[src/rtl/ora_seq_checker_table.sv]
`default_nettype none
// ------------------------------------------------------------------
// ora_seq_checker_table : per-ID expected sequence and completion count
// rev 1.0
// ------------------------------------------------------------------
module ora_seq_checker_table #(
   parameter int NUM_SRC    = 4,
   parameter int SW         = 16,
   parameter int IDX_W      = 2,
   parameter int DONE_COUNT = 1000
) (
   input  wire logic             clk,
   input  wire logic             rst,
   input  wire logic [IDX_W-1:0] i_idx,
   output logic      [SW-1:0]    o_exp_seq,
   input  wire logic             i_we,
   input  wire logic             i_clean,
   input  wire logic [SW-1:0]    i_seq,
   output logic                  o_done
);
   localparam int            CW     = $clog2(DONE_COUNT + 1);
   localparam logic [CW-1:0] C_DONE = CW'(DONE_COUNT);

   logic [SW-1:0]      r_exp [NUM_SRC];
   logic [CW-1:0]      r_cnt [NUM_SRC];
   logic [NUM_SRC-1:0] w_at_done;

   // Read and write share one stage, so a same-ID packet in the next
   // cycle always reads the value written by its predecessor.
   assign o_exp_seq = r_exp[i_idx];

   always_ff @(posedge clk or negedge rst) begin
      if (!rst) begin
         for (int i = 0; i < NUM_SRC; i++) begin
            r_exp[i] <= SW'(1);
            r_cnt[i] <= '0;
         end
      end else if (i_we) begin
         r_exp[i_idx] <= i_seq + SW'(1);
         if (i_clean && (r_cnt[i_idx] != C_DONE)) begin
            r_cnt[i_idx] <= r_cnt[i_idx] + CW'(1);
         end
      end
   end

   generate
      for (genvar g = 0; g < NUM_SRC; g++) begin : g_done
         assign w_at_done[g] = (r_cnt[g] == C_DONE);
      end
   endgenerate

   // Counts saturate and only clear on reset, so done is inherently sticky.
   assign o_done = &w_at_done;

endmodule
`default_nettype wire

[config.mk]
export PLATFORM = asap7
export DESIGN_NAME = ora_seq_checker_table
export DESIGN_NICKNAME = d
export VERILOG_FILES = /design/src/rtl/ora_seq_checker_table.sv
export SDC_FILE = /design/constraint.sdc
export NUM_CORES = 1
export LEC_CHECK = 0
export ABC_AREA = 1
export ABC_CLOCK_PERIOD_IN_PS = 275
export BUFFER_PORTS_ARGS = -buffer_cell BUFx4_ASAP7_75t_R
export CORE_AREA = 1 1 14.7 14.9
export CORNER = BC
export CTS_CLUSTER_SIZE = 16
export DETAILED_ROUTE_END_ITERATION = 12
export DIE_AREA = 0 0 15.7 15.9
export GPL_TIMING_DRIVEN = 0
export PLACE_DENSITY = 0.75
export REMOVE_ABC_BUFFERS = 1
export SLEW_MARGIN = 20
export SYNTH_ARGS = -nofsm -noshare
export SYNTH_HDL_FRONTEND = slang
export SYNTH_SLANG_ARGS = --single-unit
[constraint.sdc]
# times in ps, capacitances in fF
create_clock -name clk -period 275 [get_ports clk]
set_input_delay 13.75 -clock clk [delete_from_list [all_inputs] [get_ports clk]]
set_output_delay 13.75 -clock clk [all_outputs]
set_load 0.5 [all_outputs]
==> flow_metrics.tcl, run 1 <==
set metrics [dict create \
    numPortBuffers 38 \
    cp-start-kind "primary input" \
    finalClockSkew_ps 4.23 \
    hp-class "primary input to flop" \
    clk_path_buf_depth 2 \
    hold_viol 0 \
    grt_pass1_wl_um 2810 \
    area_growth_pct 13.2 \
    drc_errors 0 \
    vias 6170 \
    cp_data_required_time_ps 261 \
    clk_latency_ps 51 \
    yosysTopAreaCellShare_pct 42.8 \
    cts_tree "done" \
    m4_usage_pct 1.51 \
    drtIter0Drc 160 \
    min_period_ps 266 \
    ys_seq_area_share_pct 42.8 \
    p_per_area_mw_per_mm2 14000 \
    status "finished, final reports clean" \
    die_x_um 15.7 \
    nNetsFinal 826 \
    yosysTopAreaCell "DFFASRHQNx1" \
    ys_seq_elements 104 \
    syn_inst 671 \
    endpoint_kind "primary output" \
    cts_sinks 104 \
    cellLeakagePower_nw 46.2 \
    min_period_over_period_pct 96.7 \
    initial_core_util_pct 48.9 \
    use_m2_pct 21.8 \
    fillers 1015 \
    crit_type "primary input to primary output" \
    placementRows 51 \
    grt_max_degree 105 \
    synth_cell_type_count 31 \
    drt-total-wl_um 1740 \
    ios 39 \
    avgSynthCellArea_um2 0.137 \
    async_flop_share_pct 100 \
    synth.area.top_cells "DFFASRHQNx1, OAI21x1, NOR2x1" \
    grtUsageTotal_pct 8.86 \
    htree_num_levels 3 \
    multi_input_area_um2 44.2 \
    netlist_top_cells_count "INVx1, NOR2x1, DFFASRHQNx1, OAI21x1, AO21x1" \
    final_core_util_pct 55.3 \
    drive_gt1_share_pct 13.8 \
    cts-root-buf "BUFx4" \
    gr-total-overflow 0 \
    grt.busiest_layer "M2" \
    timing.fmax_mhz 3760 \
    dp_hpwl_um 1190 \
    cts.clk_slew.worst_paths_ps 24 \
    grt_pass1_vias 5643 \
    irDropWorstVdd_v 0.00496 \
    synth_flop_cell "DFFASRHQNx1" \
    drv_slew 0 \
    diodes 0 \
    numCtsBuffers 9 \
    seq_area_um2 39.4 \
    yosysWarningCount 1 \
    arrival_ps 252 \
    setup_violations 0 \
    max_slew_margin_pct 57.3 \
    firstDrtPassIters 4 \
    cap_violations 0 \
    worst_pin_slew_ps 137 \
    syn-cell-area_um2 92.0 \
    use_m3_pct 17.9 \
    cp_max_fo 18 \
    vias_per_cell 6.77 \
    routedWlPerCell_um 1.91 \
    core_area_um2 188 \
    die_h_um 15.9 \
    rsz0062_at_grt "no" \
    die_area_um2 250 \
    yosysMostFrequentCell "INVx1" \
    power.total_mw 1.45 \
    antenna_left 0 \
    gp_congestion 0.559 \
]
## report_power, final
group | total (mW) | internal (mW) | switching, mW
clock | 0.332 | 0.121 | 0.211
combinational | 0.489 | 0.196 | 0.294
sequential | 0.632 | 0.576 | 0.0559
## worst paths after layout
path / start / to / cells after the start / slack (ps)
worst min-delay path: i_seq[1] / r_exp[1]$_DFFE_PN0P_ / 3 / 2
worst min register to register: r_cnt[29]$_DFFE_PN0P_ / r_cnt[29]$_DFFE_PN0P_ / 3 / 47
worst max register to register: r_cnt[5]$_DFFE_PN0P_ / r_cnt[22]$_DFFE_PN0P_ / 10 / 29
min in group asynchronous: rst / r_cnt[5]$_DFFE_PN0P_ / 4 / 2
worst max-delay path: i_idx[1] / o_exp_seq[2] / 7 / 9
max in group asynchronous: rst / r_exp[48]$_DFFE_PN1P_ / 5 / 173
## final cells by class
cell class,count,share of cell area (%)
repair buffers,51,5.22
clock inverters,6,0.770
inverters,124,5.34
clock buffers,10,1.11
flip-flops and latches,104,37.9
tie cells,104,4.37
well taps,102,2.86
multi-input cells,410,42.5
## state kept, by name (all words and copies together), names as in the netlist
name	count
r_cnt	40
r_exp	64
## cell usage in the layout, fill, tap and decap left out, drive strengths merged
| master | netlist | routed |
|---|---|---|
| CKINVDC | 0 | 1 |
| AO221 | 15 | 15 |
| AOI21 | 35 | 35 |
| INV | 124 | 129 |
| BUF | 32 | 61 |
| OA22 | 2 | 2 |
| XOR2 | 9 | 9 |
| NAND3 | 5 | 5 |
| AND5 | 3 | 3 |
| DFFASRHQN | 104 | 104 |
| AND3 | 6 | 6 |
| NOR2 | 113 | 113 |
| AO21 | 43 | 43 |
| NAND2 | 43 | 43 |
| OR2 | 2 | 2 |
| AND2 | 2 | 2 |
| OR4 | 5 | 5 |
| OA21 | 1 | 1 |
| TIEHI | 1 | 104 |
| AND4 | 4 | 4 |
| OAI21 | 98 | 98 |
| XNOR2 | 7 | 7 |
| OAI22 | 1 | 1 |
| NOR3 | 1 | 1 |
| AO22 | 15 | 15 |
## layer usage
metal / part of all wire (%) / up-vias / routed length [µm]
M3: 50 / 352 / 873
M2: 39 / 3475 / 678
M6: 0 / 0 / 0
M5: 1.6 / 0 / 27
M4: 9.1 / 25 / 158
M1: - / 2318 / -
M7: 0 / - / 0
## what timing repair did
action | CTS | global route
hold buffers | 6 | 3
endpoints found under the setup margin | 55 | 29
hold endpoints to repair | 21 | 45
gates resized for setup | 7 | 2
setup buffers | 0 | 0
## critical path, cell delays in order
cell and delay, ps:
BUFx4 33, INVx3 32, NAND2x2 46, INVx2 39
AO22x1 31, AO221x1 25, BUFx4 20
## cell families (layout without fill, tap and decap cells)
family	after synthesis	after routing	share of synthesized area [%]
buf+inv	156	191	9.24
flops	104	104	42.8
compound gates	210	210	26.0
other cells	1	104	0.0475
xor+xnor	16	16	2.79
simple gates	184	184	19.0
## stage by stage
step,TNS (ps),setup WS (ps),hold WS [ps],instance area [µm²],cells
final,0,9.12,1.84,104,911
after global routing,0,1.21,1.24,104,911
after CTS,0,4.03,0.501,104,907
after detailed placement,-4041,-71.0,46.0,101,885
after global placement,-6572,-133,45.6,100,882
after floorplan,-793,-19.9,-12.0,93.5,742
(Power assumes the default switching activity.)
==> run 2, diff against run 1 <==
--- a/config.mk
+++ b/config.mk
@@ -15,7 +15,6 @@
 export DIE_AREA = 0 0 15.7 15.9
 export GPL_TIMING_DRIVEN = 0
 export PLACE_DENSITY = 0.75
-export REMOVE_ABC_BUFFERS = 1
 export SLEW_MARGIN = 20
 export SYNTH_ARGS = -nofsm -noshare
 export SYNTH_HDL_FRONTEND = slang
==> run 2 against run 1 <==
Net effect:
- via count rose by 3.7%
- worst setup slack improved by 25 ps
- die area did not move
- global-route usage rose by 0.65 points
- clock power rose by 6.9%
- final area rose by 2.0%
- worst hold slack improved by 0.52 ps
- largest cell class unchanged
- largest power group unchanged
==> flow_metrics.tcl, run 2 (synthesis results as in run 1) <==
set metrics [dict create \
    cts_resized 0 \
    p_per_area_mw_per_mm2 14000 \
    firstDrtPassIters 4 \
    cts.clk_slew.worst_paths_ps 23 \
    hold_path_depth 4 \
    core_area_um2 188 \
    stdcell_count 940 \
    htree_num_levels 3 \
    drv_slew 0 \
    routedWlPerCell_um 2.01 \
    clk_path_buf_depth 2 \
    irDropWorstVdd_v 0.00449 \
    final_common_cell "INVx1" \
    gp_congestion 0.584 \
    arrival_ps 277 \
    vias_per_cell 6.81 \
    final_cell_mix "INVx1, NOR2x1, DFFASRHQNx1, TIEHIx1, OAI21x1" \
    cp-start-kind "flop" \
    largest_reg_flops 64 \
    dp_hpwl_um 1320 \
    numPortBuffers 36 \
    fillers 1055 \
    min_period_over_period_pct 87.6 \
    timing.rr.end "r_cnt[14]$_DFFE_PN0P_" \
    cp_max_fo 10 \
    cap_violations 0 \
    drt-total-wl_um 1890 \
    hp-class "primary input to flop" \
    slowest_delay_ps 51 \
    die_x_um 15.7 \
    timing.fmax_mhz 4150 \
    clk_latency_ps 51 \
    tns_ps 0 \
    whs_endpoint "r_exp[58]$_DFFE_PN0P_" \
    cts_sinks 104 \
    drive_gt1_share_pct 16.0 \
    r2r_slack_ps 34 \
    die_area_um2 250 \
    grt_pass1_vias 5692 \
    grt_max_degree 105 \
    reg2reg_depth 10 \
    status "finished, final reports clean" \
    antenna_left 0 \
    worst_pin_slew_ps 149 \
    setup_violations 0 \
    crit_path_cell_trace "INVx1 -> NAND2x1 -> AOI21x1 -> NOR2x1 -> NOR2x1 -> NAND2x1 -> NOR2x1 -> AOI21x1 -> NAND2x2 -> OAI21x1" \
    power.total_mw 1.49 \
    regMostFlops "r_exp" \
    hold_start "i_we" \
    r2r-start "r_cnt[6]$_DFFE_PN0P_" \
    largestRegisters "r_exp x64, r_cnt x40" \
    drc_errors 0 \
    path_delay_family "simple AND/OR/NAND/NOR gates" \
    cts_tree "done" \
    min_period_ps 241 \
    grt_pass1_wl_um 2970 \
    cellLeakagePower_nw 47.8 \
    die_h_um 15.9 \
    cp_data_required_time_ps 311 \
    grtUsageTotal_pct 9.51 \
    cts-root-buf "BUFx4" \
    area_growth_pct 15.4 \
    ios 39 \
    vias 6399 \
    diodes 0 \
    critPathSlowestCell "DFFASRHQNx1" \
    rsz0062_at_grt "no" \
    finalClockSkew_ps 4.68 \
    endpoint_kind "flop" \
    numCtsBuffers 9 \
    placementRows 51 \
    initial_core_util_pct 48.9 \
    nNetsFinal 855 \
    dpl.cell_count 912 \
    crit_type "flop to flop" \
    worst_path_most_repeated_cell "NOR2x1" \
    drtIter0Drc 148 \
    critPathBufInv 1 \
    max_slew_margin_pct 53.5 \
    hold_viol 0 \
    gr-total-overflow 0 \
]
-- run 2: per-layer routing --
metal  global-route usage (%)  routed length, µm  vias to the layer above
M1                          -                  -                     2376
M2                       23.5                744                     3645
M3                       19.3                955                      347
M4                       1.60                163                       31
M5                       1.93                 31                        0
M6                          0                  0                        0
M7                          0                  0                        -
-- run 2: area by class of cell --
class	instances	area [µm²]	share of cell area, %
multi-input cells	410	44.0	41.5
repair buffers	48	4.80	4.52
plain buffers	32	3.03	2.85
flip-flops and latches	104	39.4	37.1
well taps	102	2.97	2.80
tie cells	104	4.55	4.28
clock buffers	12	1.56	1.47
inverters	124	5.47	5.15
clock inverters	4	0.379	0.357
-- run 2: worst max path at each step --
stage | start | end | slack [ps] | cells past startpoint
2_1_floorplan | r_cnt[6]$_DFFE_PN0P_ | r_cnt[21]$_DFFE_PN0P_ | 61 | 10
3_3_place_gp | i_idx[0] | r_cnt[18]$_DFFE_PN0P_ | 28 | 12
3_5_place_dp | i_idx[0] | r_cnt[19]$_DFFE_PN0P_ | 28 | 12
4_1_cts | r_cnt[6]$_DFFE_PN0P_ | r_cnt[14]$_DFFE_PN0P_ | 37 | 10
5_1_grt | r_cnt[6]$_DFFE_PN0P_ | r_cnt[14]$_DFFE_PN0P_ | 25 | 10
6_report | r_cnt[6]$_DFFE_PN0P_ | r_cnt[14]$_DFFE_PN0P_ | 34 | 10
-- run 2: what timing repair did --
| item | in CTS | in global routing |
|---|---|---|
| setup buffers | 0 | 0 |
| hold buffers | 6 | 5 |
| endpoints found under the hold margin | 24 | 47 |
-- run 2: report_power, final --
part           switching [mW]  leakage [nW]  total, mW  internal, mW
clock network           0.200          1.59      0.355         0.155
registers              0.0556          11.6      0.632         0.576
logic                   0.299          34.6      0.501         0.202
total                   0.554          47.8       1.49         0.933
-- run 2: through the flow --
stage / util [%] / hold slack [ps] / worst slack [ps] / instance area, µm²
3_3_place_gp: 54.8 / 46.3 / 28.1 / 103
5_1_grt: 56.5 / 1.23 / 25.3 / 106
4_1_cts: 56.1 / 0.666 / 37.3 / 106
2_1_floorplan: - / -12.0 / 61.4 / 96.5
3_5_place_dp: 54.8 / 46.9 / 28.4 / 103
6_report: 56.5 / 2.36 / 34.2 / 106
-- run 2: tightest hold or removal path, stage by stage --
cell and delay, ps:
BUFx4 18, AND2x2 20, NOR2x1 9, AOI21x1 6
==> run 3, diff against run 2 <==
--- a/config.mk
+++ b/config.mk
@@ -8,13 +8,13 @@
 export ABC_AREA = 1
 export ABC_CLOCK_PERIOD_IN_PS = 275
 export BUFFER_PORTS_ARGS = -buffer_cell BUFx4_ASAP7_75t_R
-export CORE_AREA = 1 1 14.7 14.9
+export CORE_AREA = 1 1 17.4 17.6
 export CORNER = BC
 export CTS_CLUSTER_SIZE = 16
 export DETAILED_ROUTE_END_ITERATION = 12
-export DIE_AREA = 0 0 15.7 15.9
+export DIE_AREA = 0 0 18.4 18.6
 export GPL_TIMING_DRIVEN = 0
-export PLACE_DENSITY = 0.75
+export PLACE_DENSITY = 0.58
 export SLEW_MARGIN = 20
 export SYNTH_ARGS = -nofsm -noshare
 export SYNTH_HDL_FRONTEND = slang
==> run 3 against run 2 <==
Net effect:
- global-route usage is 2.1 points lower
- first-iteration DRC count decreased by 24%
- clock-buffer cell count shrank 3
- clock power down 3%
- combinational power increased by 1%
- largest cell class unchanged
==> flow_metrics.tcl, run 3 (synthesis results as in run 1) <==
set metrics [dict create \
    status "finished, final reports clean" \
    hold_path_depth 4 \
    timing.rr.end "r_cnt[26]$_DFFE_PN0P_" \
    grt_pass1_vias 5624 \
    rsz0062_at_grt "no" \
    gr-total-overflow 0 \
    drc_errors 0 \
    cts_tree "done" \
    final_area_um2 109 \
    diodes 0 \
    firstDrtPassIters 4 \
    hold_start "i_seq[3]" \
    dp_hpwl_um 1410 \
    regMostFlops "r_exp" \
    clk_latency_ps 53 \
    die_x_um 18.4 \
    tns_ps 0 \
    antenna_left 0 \
    grt_pass1_wl_um 3170 \
    whs_endpoint "r_exp[19]$_DFFE_PN0P_" \
    drt-total-wl_um 2060 \
    cellLeakagePower_nw 48.3 \
    fillers 1378 \
    cp-start-kind "flop" \
    drive_gt1_share_pct 16.9 \
    largestRegisters "r_exp x64, r_cnt x40" \
    min_period_ps 243 \
    numCtsBuffers 9 \
    worst_pin_slew_ps 77.8 \
    initial_core_util_pct 34.1 \
    cp_max_fo 10 \
    cts.clk_slew.worst_paths_ps 28 \
    min_period_over_period_pct 88.4 \
    routedWlPerCell_um 2.12 \
    die_area_um2 342 \
    stdcell_count 969 \
    ios 39 \
    placed_area_um2 104 \
    timing.fmax_mhz 4110 \
    setup_violations 0 \
    endpoint_kind "flop" \
    place_ws_ps 20.2 \
    grtUsageTotal_pct 7.42 \
    r2r_slack_ps 32 \
    placementRows 61 \
    vias_per_cell 6.59 \
    cp_data_required_time_ps 313 \
    r2r-start "r_cnt[6]$_DFFE_PN0P_" \
    hold_viol 0 \
    die_h_um 18.6 \
    core_area_um2 269 \
    gp_congestion 0.563 \
    p_per_area_mw_per_mm2 13700 \
    cts-root-buf "BUFx4" \
    crit_type "flop to flop" \
    crit_start "r_cnt[6]$_DFFE_PN0P_" \
    nNetsFinal 864 \
    finalClockSkew_ps 5.87 \
    timing.final.ws_setup_ps 31.8 \
    hp-class "primary input to flop" \
    arrival_ps 282 \
    dpl.cell_count 932 \
    cts_resized 0 \
    final_cell_mix "INVx1, NOR2x1, DFFASRHQNx1, TIEHIx1, OAI21x1" \
    irDropWorstVdd_v 0.00523 \
    area_growth_pct 18.0 \
    numPortBuffers 36 \
    final_common_cell "INVx1" \
    reg2reg_depth 10 \
    cts_sinks 104 \
    drtIter0Drc 112 \
    max_slew_margin_pct 75.7 \
    clk_path_buf_depth 2 \
    vias 6382 \
    drv_slew 0 \
    grt_max_degree 105 \
    hold_ws_ps 3.00 \
    largest_reg_flops 64 \
    cap_violations 0 \
    htree_num_levels 3 \
]
==> run 3: cell type report <==
type,count,area [µm²],area share (%)
multi-input combinational,410,44.0,40.6
sequential,104,39.4,36.3
buffer,32,3.03,2.79
clock inverter,7,1.85,1.71
inverter,124,5.47,5.04
clock buffer,9,0.919,0.846
tap,122,3.56,3.28
timing repair buffer,57,5.70,5.25
tie,104,4.55,4.19
==> run 3: layer usage <==
metal  vias to the layer above  global-route usage (%)  wire [µm]  part of all wire, %
M1                        2394                       -          -                    -
M5                           0                    1.11         25                  1.2
M2                        3670                    18.7        877                   43
M4                          23                    1.89        160                  7.8
M7                           -                       0          0                    0
M3                         295                    14.6        995                   48
M6                           0                       0          0                    0
==> run 3: worst max-delay path by stage <==
| stage | depth (start not counted) | slack (ps) | endpoint |
|---|---|---|---|
| final | 10 | 32 | r_cnt[26]$_DFFE_PN0P_ |
| after global routing | 10 | 21 | r_cnt[28]$_DFFE_PN0P_ |
| after CTS | 10 | 33 | r_cnt[28]$_DFFE_PN0P_ |
| after detailed placement | 12 | 20 | r_cnt[24]$_DFFE_PN0P_ |
| after global placement | 12 | 19 | r_cnt[25]$_DFFE_PN0P_ |
| after floorplan | 10 | 61 | r_cnt[21]$_DFFE_PN0P_ |
==> run 3: critical path, stage by stage, from the launching register on <==
cell,delay [ps]
DFFASRHQNx1,52
INVx1,15
NAND2x1,12
AOI21x1,10
NOR2x1,13
NOR2x1,16
NAND2x1,12
NOR2x1,9
AOI21x1,31
NAND2x2,34
OAI21x1,17
==> run 3: stage by stage <==
| stage | utilization [%] | power, mW |
|---|---|---|
| floorplan | - | 1.04 |
| global placement | 38.5 | 1.14 |
| detailed placement | 38.5 | 1.14 |
| CTS | 39.9 | 1.49 |
| global route | 40.3 | 1.54 |
| finish | 40.3 | 1.48 |
==> run 3: what timing repair did <==
| action | 4_1_cts | 5_1_grt |
|---|---|---|
| setup buffers | 0 | 0 |
| hold buffers | 15 | 4 |
| endpoints found under the hold margin | 59 | 25 |
==> run 3: power breakdown <==
group / internal (mW) / switching, mW / total, mW
Clock: 0.108 / 0.237 / 0.346
Combinational: 0.205 / 0.302 / 0.507
Sequential: 0.576 / 0.0555 / 0.632
